## config.mk

```make
export PLATFORM = ihp-sg13g2
export DESIGN_NAME = lif_state_update
export DESIGN_NICKNAME = d
export VERILOG_FILES = /design/src/rtl/lif_state_update.sv
export SDC_FILE = /design/constraint.sdc
export NUM_CORES = 1
export LEC_CHECK = 0
export ABC_AREA = 1
export BUFFER_PORTS_ARGS = -buffer_cell sg13g2_buf_2
export CAP_MARGIN = 10
export CORE_MARGIN = 20
export CORE_UTILIZATION = 50
export CTS_CLUSTER_DIAMETER = 80
export DETAILED_ROUTE_END_ITERATION = 6
export PLACE_DENSITY = 0.74
export SETUP_SLACK_MARGIN = 0.3
export SLEW_MARGIN = 25
export SYNTH_ARGS = -nofsm -noshare
export SYNTH_HDL_FRONTEND = slang
export SYNTH_SLANG_ARGS = --single-unit
```

## constraint.sdc

```tcl
create_clock -name clk -period 1.8 [get_ports clk]
set_input_delay 0.36 -clock clk [delete_from_list [all_inputs] [get_ports clk]]
set_output_delay 0.36 -clock clk [all_outputs]
set_load 0.02 [all_outputs]
```

## src/rtl/lif_state_update.sv

```systemverilog
// Membrane-state store and sequencer for a time-multiplexed LIF neuron array.
// Presents each neuron's decayed potential to the accumulator and thresholds the returned value.
module lif_state_update #(
    parameter int unsigned N_STAGE    = 6,
    parameter int unsigned N_NEURONS  = 4,
    parameter int unsigned BETA_SHIFT = 1,
    parameter int          THRESHOLD  = 32,
    parameter int unsigned REFRAC     = 2,
    localparam int unsigned W         = N_STAGE + 2,
    localparam int unsigned IdxW      = (N_NEURONS > 1) ? $clog2(N_NEURONS) : 1
) (
    input  logic                 clk,
    input  logic                 rst,
    input  logic                 step_valid,
    output logic                 step_ready,
    output logic [IdxW-1:0]      neuron_idx,
    output logic [W-1:0]         beta_u,
    output logic                 was_spike,
    input  logic [W-1:0]         u_in,
    output logic [N_NEURONS-1:0] spike_out,
    output logic                 spike_valid
);

    localparam int unsigned RefW = (REFRAC > 0) ? $clog2(REFRAC + 1) : 1;
    localparam logic signed [W-1:0] Thresh   = W'(THRESHOLD);
    localparam logic [RefW-1:0]     RefInit  = RefW'(REFRAC);
    localparam logic [IdxW-1:0]     LastIdx  = IdxW'(N_NEURONS - 1);

    typedef enum logic [1:0] {StIdle, StUpdate, StDone} state_e;

    state_e                 state_q, state_d;
    logic [IdxW-1:0]        idx_q;
    logic signed [W-1:0]    u_q   [N_NEURONS];
    logic [RefW-1:0]        ref_q [N_NEURONS];
    logic [N_NEURONS-1:0]   s_q;
    logic [N_NEURONS-1:0]   vec_q, vec_next;
    logic [N_NEURONS-1:0]   spike_out_q;

    logic signed [W-1:0]    u_cur;
    logic signed [W-1:0]    beta_cur;
    logic                   in_ref;
    logic                   fire;
    logic                   last;

    assign u_cur      = u_q[idx_q];
    assign beta_cur   = u_cur - (u_cur >>> BETA_SHIFT);
    assign beta_u     = beta_cur;
    assign was_spike  = s_q[idx_q];
    assign neuron_idx = idx_q;
    assign spike_out  = spike_out_q;
    assign in_ref     = (ref_q[idx_q] != '0);
    assign fire       = !in_ref && ($signed(u_in) >= Thresh);
    assign last       = (idx_q == LastIdx);

    always_comb begin
        vec_next = vec_q;
        if (state_q == StUpdate && fire) begin
            vec_next[idx_q] = 1'b1;
        end
    end

    always_comb begin
        state_d     = state_q;
        step_ready  = 1'b0;
        spike_valid = 1'b0;
        unique case (state_q)
            StIdle: begin
                step_ready = 1'b1;
                if (step_valid) state_d = StUpdate;
            end
            StUpdate: begin
                if (last) state_d = StDone;
            end
            StDone: begin
                spike_valid = 1'b1;
                state_d     = StIdle;
            end
            default: state_d = StIdle;
        endcase
    end

    always_ff @(posedge clk) begin
        if (rst) begin
            state_q     <= StIdle;
            idx_q       <= '0;
            s_q         <= '0;
            vec_q       <= '0;
            spike_out_q <= '0;
            for (int i = 0; i < int'(N_NEURONS); i++) begin
                u_q[i]   <= '0;
                ref_q[i] <= '0;
            end
        end else begin
            state_q <= state_d;
            if (state_q == StIdle && step_valid) begin
                idx_q <= '0;
                vec_q <= '0;
            end
            if (state_q == StUpdate) begin
                if (in_ref) begin
                    u_q[idx_q]   <= '0;
                    s_q[idx_q]   <= 1'b0;
                    ref_q[idx_q] <= ref_q[idx_q] - RefW'(1);
                end else if (fire) begin
                    u_q[idx_q]   <= $signed(u_in);
                    s_q[idx_q]   <= 1'b1;
                    ref_q[idx_q] <= RefInit;
                end else begin
                    u_q[idx_q]   <= $signed(u_in);
                    s_q[idx_q]   <= 1'b0;
                end
                vec_q <= vec_next;
                // Publish on the last neuron so spike_out is already valid while spike_valid is high.
                if (last) begin
                    idx_q       <= '0;
                    spike_out_q <= vec_next;
                end else begin
                    idx_q <= idx_q + IdxW'(1);
                end
            end
        end
    end

endmodule

```

==> results.sh, run 1 <==
export IMPL_postSynthAreaPerCell_um2=14.9
export IMPL_worst_pin_slew_ps=236
export IMPL_final_hold_viol_count=0
export IMPL_crit_fanout=7
export IMPL_grt_busiest_layer="Metal2"
export IMPL_rows=27
export IMPL_synth_top_area_cell="dfrbpq_1"
export IMPL_use_metal2=0.209
export IMPL_arrival_ps=1500
export IMPL_required_ps=1440
export IMPL_cts_buffers=17
export IMPL_synth_compound_area_frac=0.138
export IMPL_preCtsSetupSlack_ps=119
export IMPL_dp_hpwl_mm=7.71
export IMPL_insertedDiodeCount=0
export IMPL_maxSlewViolCount=0
export IMPL_area_growth_pct=27.1
export IMPL_core_um2=10700
export IMPL_outcome="finished, violations left"
export IMPL_cts_buffer_depth=2
export IMPL_drc_errors=0
export IMPL_min_from="u_in[3]"
export IMPL_synthDistinctLibCells=30
export IMPL_grt_usage=0.0740
export IMPL_fanout_violations=1
export IMPL_holdPathStages=3
export IMPL_cap_violations=0
export IMPL_antenna_found_initial=0
export IMPL_initial_core_util=0.517
export IMPL_synth_top_area_share=0.515
export IMPL_whs_ps=240
export IMPL_synth_area_um2=5520
export IMPL_grt_max_degree=17
export IMPL_final_cell_mix="nand2_1 (85), tiehi (58), dfrbpq_1 (57)"
export IMPL_ir_worst_vdd_mv=9.01
export IMPL_nets=528
export IMPL_final_layout_size_suffix_gt1_frac=0.184
export IMPL_clk_latency_ps=320
export IMPL_synth_area_leaders="dfrbpq_1 (51%), nand2_1 (12%), o21ai_1 (9.0%)"
export IMPL_die_w_um=145
export IMPL_ff2ff_path_depth=11
export IMPL_grt_pass1_vias=2762
export IMPL_hold_end="u_q[1][3]$_SDFFCE_PN0P_"
export IMPL_synthXorXnorAreaFrac=0.0158
export IMPL_crit_type="reg2out"
export IMPL_synthSimpleGateAreaFrac=0.260
export IMPL_setup_violations=4
export IMPL_clock_fmax_mhz=538
export IMPL_relSlewSlack=0.906
export IMPL_viasPerCell=5.51
export IMPL_synthCells=371
export IMPL_grt_pass1_wl_mm=17.4
export IMPL_grt_overflow_total=0
export IMPL_ios=28
export IMPL_worst_r2r_endpoint="ref_q[2][1]$_SDFFCE_PN0P_"
export IMPL_fin_crit_ps=1860
export IMPL_drt_first_pass_iters=4
export IMPL_synth_comb_area_leader="simple AND/OR/NAND/NOR gates"
export IMPL_num_vias=2872
export IMPL_yosys_warnings=1
export IMPL_io_buffers=27
export IMPL_synth_area_mux_share=0.00329
export IMPL_htreeDepth=4
export IMPL_start_kind="register"
export IMPL_synth_seq_area_share=0.515
export IMPL_cts_root_buf="buf_4"
export IMPL_avgRoutedWirePerCell_um=21.1
export IMPL_design_area_um2=7010
export IMPL_period_share=1.03
export IMPL_tns_ps=-185
export IMPL_fp_dieArea_um2=21000
export IMPL_antenna_left=0
export IMPL_violations="max-fanout violations, negative setup slack"
export IMPL_dieHeight_um=145
export IMPL_use_metal4=0.00197
export IMPL_hp_class="in2reg"
export IMPL_p_leak_nw=269
export IMPL_reg2reg_slack_ps=430
export IMPL_clk_pin_slew_ps=30
export IMPL_place_area_um2=6170
export IMPL_routed_wl_mm=11.0
export IMPL_mostFrequentLayoutCell="nand2_1"
export IMPL_rsz0062_at_grt="yes"
export IMPL_cts_tree="done"
export IMPL_endpoint_kind="primary output"
export IMPL_setup_ws_ps=-57.5
export IMPL_hold_buffers=0
export IMPL_use_metal3=0.0994
export IMPL_drtIter0Drc=199
export IMPL_place_gp_congestion=0.524
export IMPL_skew_ps=2.45
export IMPL_num_tap_cells=0
export IMPL_powerDensity_nw_per_um2=459
export IMPL_cts_sinks=58
export IMPL_synth_seq_cells=58
report_power, final:
| part | internal (mW) | switching (mW) |
|---|---|---|
| Combinational | 0.135 | 0.218 |
| Sequential | 1.79 | 0.0165 |
| Clock | 0.677 | 0.382 |
| Total | 2.60 | 0.616 |
synthesized netlist by cell type (all sizes together):
cell,n
nor3,2
buf,9
and3,3
nor2,37
inv,36
dfrbpq,58
a21o,1
o21ai,55
nand4,2
nand3,24
nor2b,3
mux2,1
nand2b,3
a22oi,5
xor2,1
tiehi,1
nand2,104
a21oi,21
xnor2,5
sequential cells by signal, summed over array words and instances (netlist names), named ones only:
register	flops
neuron_idx	2
ref_q	8
s_q	4
spike_out	4
state_q	2
u_q	32
vec_q	4
what timing repair did:
item                       4_1_cts  5_1_grt
pin swaps                       15       14
resized for setup               27       13
setup buffers                   20       11
setup endpoints to repair       42       30
per-stage QoR:
| stage | util | instances | total power, mW |
|---|---|---|---|
| 2_1_floorplan | - | 428 | 2.02 |
| 3_3_place_gp | 0.577 | 467 | 2.10 |
| 3_5_place_dp | 0.577 | 467 | 2.11 |
| 4_1_cts | 0.644 | 510 | 3.21 |
| 5_1_grt | 0.657 | 521 | 3.34 |
| 6_report | 0.657 | 521 | 3.22 |
metal layers:
| metal | wire (µm) | up-vias |
|---|---|---|
| Metal5 | 11 | - |
| Metal4 | 624 | 2 |
| Metal3 | 4290 | 106 |
| Metal2 | 6050 | 1273 |
| Metal1 | - | 1491 |
worst max-delay path, stage by stage, from the launching register on:
cell and delay, ps:
dfrbpq_2 210, inv_4 50, buf_8 80, nand2_1 50
nand3_1 50, nand2_2 70, nor2_2 70, nand3_1 140
nand2_1 80, nand3_1 120, nand2_1 60, nand2_1 50
nand2_1 40, buf_2 100
worst max path at each step:
stage          startpoint         to  slack (ps)  depth (start not counted)
2_1_floorplan    register  beta_u[6]         340                         12
3_3_place_gp     register  beta_u[6]         180                         13
3_5_place_dp     register  beta_u[6]         120                         12
4_1_cts          register  beta_u[6]         -30                         13
5_1_grt          register  beta_u[6]        -230                         13
6_report         register  beta_u[6]         -60                         13
logic make-up (layout without fill, tap and decap cells):
family	count (synthesis)	in the layout
XOR/XNOR	6	6
AND/OR/NAND/NOR	178	178
multiplexers	1	1
flip-flops	58	58
AO/OA/AOI/OAI	82	82
other	1	58
buffers and inverters	45	138
final cells by class:
class                      instances  area, µm²
fill                             544       3670
sequential                        58       2840
multi-input combinational        267       2370
timing repair buffer              79        748
tie                               58        421
clock buffer                      17        392
inverter                          36        205
clock inverter                     6       32.7
(Power assumes the default switching activity.)
==> inputs of run 2 (changes only) <==
--- a/config.mk
+++ b/config.mk
@@ -8,8 +8,8 @@
 export ABC_AREA = 1
 export BUFFER_PORTS_ARGS = -buffer_cell sg13g2_buf_2
 export CAP_MARGIN = 10
-export CORE_MARGIN = 20
 export CORE_UTILIZATION = 50
+export CTS_BUF_LIST = sg13g2_buf_16
 export CTS_CLUSTER_DIAMETER = 80
 export DETAILED_ROUTE_END_ITERATION = 6
 export PLACE_DENSITY = 0.74
==> results.sh, run 2 (synthesis results as in run 1) <==
export IMPL_rows=27
export IMPL_tns_ps=0
export IMPL_seqPwrFrac=0.451
export IMPL_worst_r2r_endpoint="u_q[0][4]$_SDFFCE_PN0P_"
export IMPL_area_growth_pct=34.3
export IMPL_clk_pin_slew_ps=20
export IMPL_insertedDiodeCount=0
export IMPL_reg2reg_slack_ps=400
export IMPL_skew_ps=9.65
export IMPL_top_regs="u_q (32), ref_q (8)"
export IMPL_setup_violations=0
export IMPL_fin_crit_ps=1780
export IMPL_netSwitchingPower_mw=0.723
export IMPL_finalNonFillerCells=521
export IMPL_endpoint_kind="primary output"
export IMPL_grt_pass1_wl_mm=17.2
export IMPL_pwr_share_clk=0.463
export IMPL_grt_pass1_vias=2803
export IMPL_viasPerCell=5.41
export IMPL_clock_fmax_mhz=563
export IMPL_rsz0062_at_grt="yes"
export IMPL_core_um2=10700
export IMPL_drtIter0Drc=183
export IMPL_p_leak_nw=261
export IMPL_clk_latency_ps=210
export IMPL_mostFrequentLayoutCell="nand2_1"
export IMPL_cap_violations=0
export IMPL_antenna_left=0
export IMPL_arrival_ps=1420
export IMPL_cts_sinks=58
export IMPL_min_from="u_q[0][7]$_SDFFCE_PN0P_"
export IMPL_violations="max-fanout violations"
export IMPL_path_delay_family="simple AND/OR/NAND/NOR gates"
export IMPL_io_buffers=27
export IMPL_cp_common_cell="nand2_1"
export IMPL_num_tap_cells=0
export IMPL_crit_type="reg2out"
export IMPL_p_int_mw=3.29
export IMPL_largest_register="u_q"
export IMPL_nets=528
export IMPL_grt_max_degree=17
export IMPL_initial_core_util=0.517
export IMPL_slowest_delay_ps=220
export IMPL_worst_pin_slew_ps=220
export IMPL_whs_ps=288
export IMPL_hold_end="u_q[0][7]$_SDFFCE_PN0P_"
export IMPL_grt_usage=0.0793
export IMPL_grt_overflow_total=0
export IMPL_ir_worst_vdd_mv=2.87
export IMPL_htreeDepth=4
export IMPL_ios=28
export IMPL_numPlacedInstances=465
export IMPL_start_kind="register"
export IMPL_crit_fanout=8
export IMPL_avgRoutedWirePerCell_um=20.9
export IMPL_powerDensity_nw_per_um2=542
export IMPL_final_layout_size_suffix_gt1_frac=0.198
export IMPL_required_ps=1440
export IMPL_cp_buffers_inverters=3
export IMPL_cts_tree="done"
export IMPL_drc_errors=0
export IMPL_comb_power_share=0.085
export IMPL_num_vias=2819
export IMPL_routed_wl_mm=10.9
export IMPL_cts_buffers=17
export IMPL_cts_buffer_depth=2
export IMPL_ff2ff_path_depth=9
export IMPL_period_share=0.987
export IMPL_fillers=485
export IMPL_place_gp_congestion=0.455
export IMPL_largest_register_ffs=32
export IMPL_critical_path_cell_chain="inv_4 -> buf_8 -> nand2_2 -> nand3_1 -> nand2_2 -> nor2_2 -> nand3_1 -> nand2_1 -> nand3_1 -> nand2_1 -> nand2_1 -> nand2_1 -> buf_2"
export IMPL_die_w_um=140
export IMPL_maxSlewViolCount=0
export IMPL_drt_first_pass_iters=4
export IMPL_cts_root_buf="buf_16"
export IMPL_holdPathStages=2
export IMPL_hold_buffers=0
export IMPL_final_hold_viol_count=0
export IMPL_dp_hpwl_mm=7.59
export IMPL_fp_dieArea_um2=19600
export IMPL_dieHeight_um=140
export IMPL_switching_share=0.180
export IMPL_final_cell_mix="nand2_1 (81), tiehi (58), dfrbpq_1 (56)"
export IMPL_cp_slowest_cell="dfrbpq_2"
export IMPL_antenna_found_initial=0
export IMPL_relSlewSlack=0.912
export IMPL_hp_class="reg2reg"
export IMPL_outcome="finished, violations left"
export IMPL_fanout_violations=1
## run 2: changes by cell type in the layout (fill, tap and decap cells not counted)
cell and change:
dfrbpq_2 +1, nor2_1 +1, buf_16 +17, buf_1 -2, dfrbpq_1 -1, inv_1 -1
buf_2 +2, inv_8 +1, nand2_2 +4, nor2_2 -1, buf_8 -17, nand2_1 -4
## run 2: layout make-up
type	count	area, µm²	area share
clock buffers	17	771	0.104
clock inverters	6	32.7	0.00441
inverters	36	218	0.0294
multi-input cells	267	2380	0.321
flip-flops and latches	58	2840	0.384
tie cells	58	421	0.0568
repair buffers	79	742	0.100
## run 2: power groups by stage
stage               sequential [mW]  combinational, mW  clock [mW]
finish                         1.81              0.343        1.86
global route                   1.82              0.377        1.94
detailed placement             1.82              0.280           0
global placement               1.82              0.276           0
CTS                            1.81              0.312        1.88
floorplan                      1.82              0.208           0
## run 2: metrics by stage
stage	worst slack, ps	utilization	cell area, µm²	power, mW
3_3_place_gp	150	0.577	6160	2.10
6_report	23.5	0.694	7410	4.01
2_1_floorplan	338	-	5930	2.02
4_1_cts	104	0.679	7250	4.01
5_1_grt	-102	0.694	7410	4.13
3_5_place_dp	86.2	0.577	6160	2.10
## run 2: how the worst max path moves through the flow
stage | end | cells past startpoint
floorplan | beta_u[6] | 12
global placement | beta_u[6] | 13
detailed placement | beta_u[5] | 13
CTS | beta_u[6] | 12
global route | beta_u[5] | 13
finish | beta_u[5] | 13
## run 2: per-layer routing
layer | part of all wire | wire, µm | vias to the layer above | GRT usage
Metal1 | - | - | 1493 | -
Metal2 | 0.52 | 5700 | 1223 | 0.208
Metal3 | 0.40 | 4360 | 103 | 0.117
Metal4 | 0.074 | 806 | 0 | 0.00380
Metal5 | 0 | 0 | - | 0
## run 2: tightest hold or removal path: cells and delay by family (launching register included)
family	cells	cell delay, ps
AO/OA/AOI/OAI	1	40
AND/OR/NAND/NOR	1	40
flip-flops	1	170
## run 2: timing repair
action	in CTS	in global routing
setup buffers	23	10
pin swaps	14	18
resized for setup	29	18
setup endpoints to repair	7	54
==> inputs of run 3 (changes only) <==
--- a/config.mk
+++ b/config.mk
@@ -8,6 +8,7 @@
 export ABC_AREA = 1
 export BUFFER_PORTS_ARGS = -buffer_cell sg13g2_buf_2
 export CAP_MARGIN = 10
+export CORE_ASPECT_RATIO = 1.5
 export CORE_UTILIZATION = 50
 export CTS_BUF_LIST = sg13g2_buf_16
 export CTS_CLUSTER_DIAMETER = 80
==> results.sh, run 3 (synthesis results as in run 1) <==
export IMPL_grt_pass1_wl_mm=16.7
export IMPL_ir_worst_vdd_mv=8.22
export IMPL_fillers=514
export IMPL_cp_common_cell="nand2_1"
export IMPL_cts_tree="done"
export IMPL_start_kind="register"
export IMPL_crit_type="reg2out"
export IMPL_clk_pin_slew_ps=20
export IMPL_violations="max-fanout violations, negative setup slack"
export IMPL_period_share=1.02
export IMPL_drt_first_pass_iters=5
export IMPL_setup_violations=1
export IMPL_cp_slowest_cell="dfrbpq_2"
export IMPL_htreeDepth=4
export IMPL_largest_register_ffs=32
export IMPL_place_gp_congestion=0.464
export IMPL_dieHeight_um=164
export IMPL_antenna_left=0
export IMPL_clock_fmax_mhz=544
export IMPL_endpoint_kind="primary output"
export IMPL_largest_register="u_q"
export IMPL_core_um2=10700
export IMPL_dr_wl_metal3_mm=4.01
export IMPL_cts_sinks=58
export IMPL_required_ps=1440
export IMPL_skew_ps=5.37
export IMPL_crit_fanout=8
export IMPL_cts_root_buf="buf_16"
export IMPL_grt_overflow_total=0
export IMPL_die_w_um=121
export IMPL_power_mw=4.01
export IMPL_num_tap_cells=0
export IMPL_place_area_um2=6170
export IMPL_insertedDiodeCount=0
export IMPL_wl_metal4_um=550
export IMPL_area_growth_pct=33.8
export IMPL_arrival_ps=1480
export IMPL_dp_hpwl_mm=7.78
export IMPL_rows=33
export IMPL_cap_violations=0
export IMPL_powerDensity_nw_per_um2=543
export IMPL_antenna_found_initial=0
export IMPL_drc_errors=0
export IMPL_io_buffers=27
export IMPL_top_layer_used="Metal4"
export IMPL_grt_max_degree=17
export IMPL_viasPerCell=5.59
export IMPL_rsz0062_at_grt="yes"
export IMPL_utilization=0.693
export IMPL_avgRoutedWirePerCell_um=21.0
export IMPL_worst_pin_slew_ps=208
export IMPL_tns_ps=-37.2
export IMPL_clk_latency_ps=210
export IMPL_fanout_violations=1
export IMPL_fp_dieArea_um2=19800
export IMPL_slowest_delay_ps=210
export IMPL_cts_buffer_depth=2
export IMPL_cts_buffers=17
export IMPL_outcome="finished, violations left"
export IMPL_fin_crit_ps=1840
export IMPL_final_hold_viol_count=0
export IMPL_relSlewSlack=0.917
export IMPL_mostFrequentLayoutCell="nand2_1"
export IMPL_routedLengthmetal2_mm=6.24
export IMPL_top_regs="u_q (32), ref_q (8)"
export IMPL_maxSlewViolCount=0
export IMPL_drtIter0Drc=207
export IMPL_final_cell_mix="nand2_1 (77), tiehi (58), dfrbpq_1 (56)"
export IMPL_critical_path_cell_chain="inv_4 -> buf_1 -> nand2_1 -> nand3_1 -> nand2_2 -> inv_2 -> nand3_1 -> nand2_1 -> nand3_1 -> nand2_1 -> nand2_1 -> nand2_1 -> buf_2"
export IMPL_ios=28
export IMPL_p_leak_nw=253
export IMPL_num_vias=2881
export IMPL_nets=522
export IMPL_grt_usage=0.0785
export IMPL_final_layout_size_suffix_gt1_frac=0.202
export IMPL_setup_ws_ps=-37.2
export IMPL_hp_class="reg2reg"
export IMPL_design_area_um2=7390
export IMPL_routed_wl_mm=10.8
export IMPL_grt_pass1_vias=2701
export IMPL_initial_core_util=0.518
run 3: cell count changes in the layout (fill, tap and decap cells not counted), sizes merged:
cell / delta
buf: -6
run 3: per-stage QoR:
| step | setup slack [ps] | std cells | hold slack (ps) |
|---|---|---|---|
| finish | -37.2 | 515 | 290 |
| global route | -140 | 515 | 303 |
| CTS | 77.8 | 504 | 290 |
| detailed placement | 96.1 | 468 | 282 |
| global placement | 141 | 468 | 279 |
| floorplan | 338 | 428 | 267 |
run 3: what timing repair did:
| item | CTS | global route |
|---|---|---|
| setup buffers | 13 | 11 |
| endpoints found under the setup margin | 54 | 54 |
| gates resized for setup | 29 | 21 |
| hold buffers | 0 | 0 |
| pin swaps | 9 | 16 |
run 3: routing by layer:
layer	vias to the layer above	GRT usage
Metal5	-	0
Metal4	0	0
Metal2	1290	0.221
Metal3	98	0.106
Metal1	1493	-
run 3: cell type report:
| cell class | count | area, µm² | area share |
|---|---|---|---|
| repair buffers | 73 | 713 | 0.0965 |
| clock buffers | 17 | 771 | 0.104 |
| multi-input cells | 267 | 2390 | 0.324 |
| tie cells | 58 | 421 | 0.0570 |
| flip-flops and latches | 58 | 2840 | 0.385 |
| clock inverters | 6 | 32.7 | 0.00442 |
| inverters | 36 | 210 | 0.0285 |
run 3: worst max-delay path: cells and delay by family (launching register included):
| family | cells | cell delay [ps] |
|---|---|---|
| and+or+nand+nor | 9 | 770 |
| buffers and inverters | 4 | 280 |
| DFF | 1 | 210 |
run 3: path summary, 6_finish.rpt:
path	start	to	slack, ps	cells past startpoint
setup / recovery	register	beta_u[5]	-40	13
setup reg to reg	register	spike_out[2]$_SDFFE_PP0P_	340	10
hold / removal	u_q[0][4]$_SDFFCE_PN0P_	u_q[0][4]$_SDFFCE_PN0P_	290	2
hold reg to reg	u_q[0][4]$_SDFFCE_PN0P_	u_q[0][4]$_SDFFCE_PN0P_	290	2
run 3: power by group:
part	switching, mW	internal [mW]
clock	0.481	1.37
sequential	0.0175	1.79
combinational	0.216	0.133
total	0.714	3.29
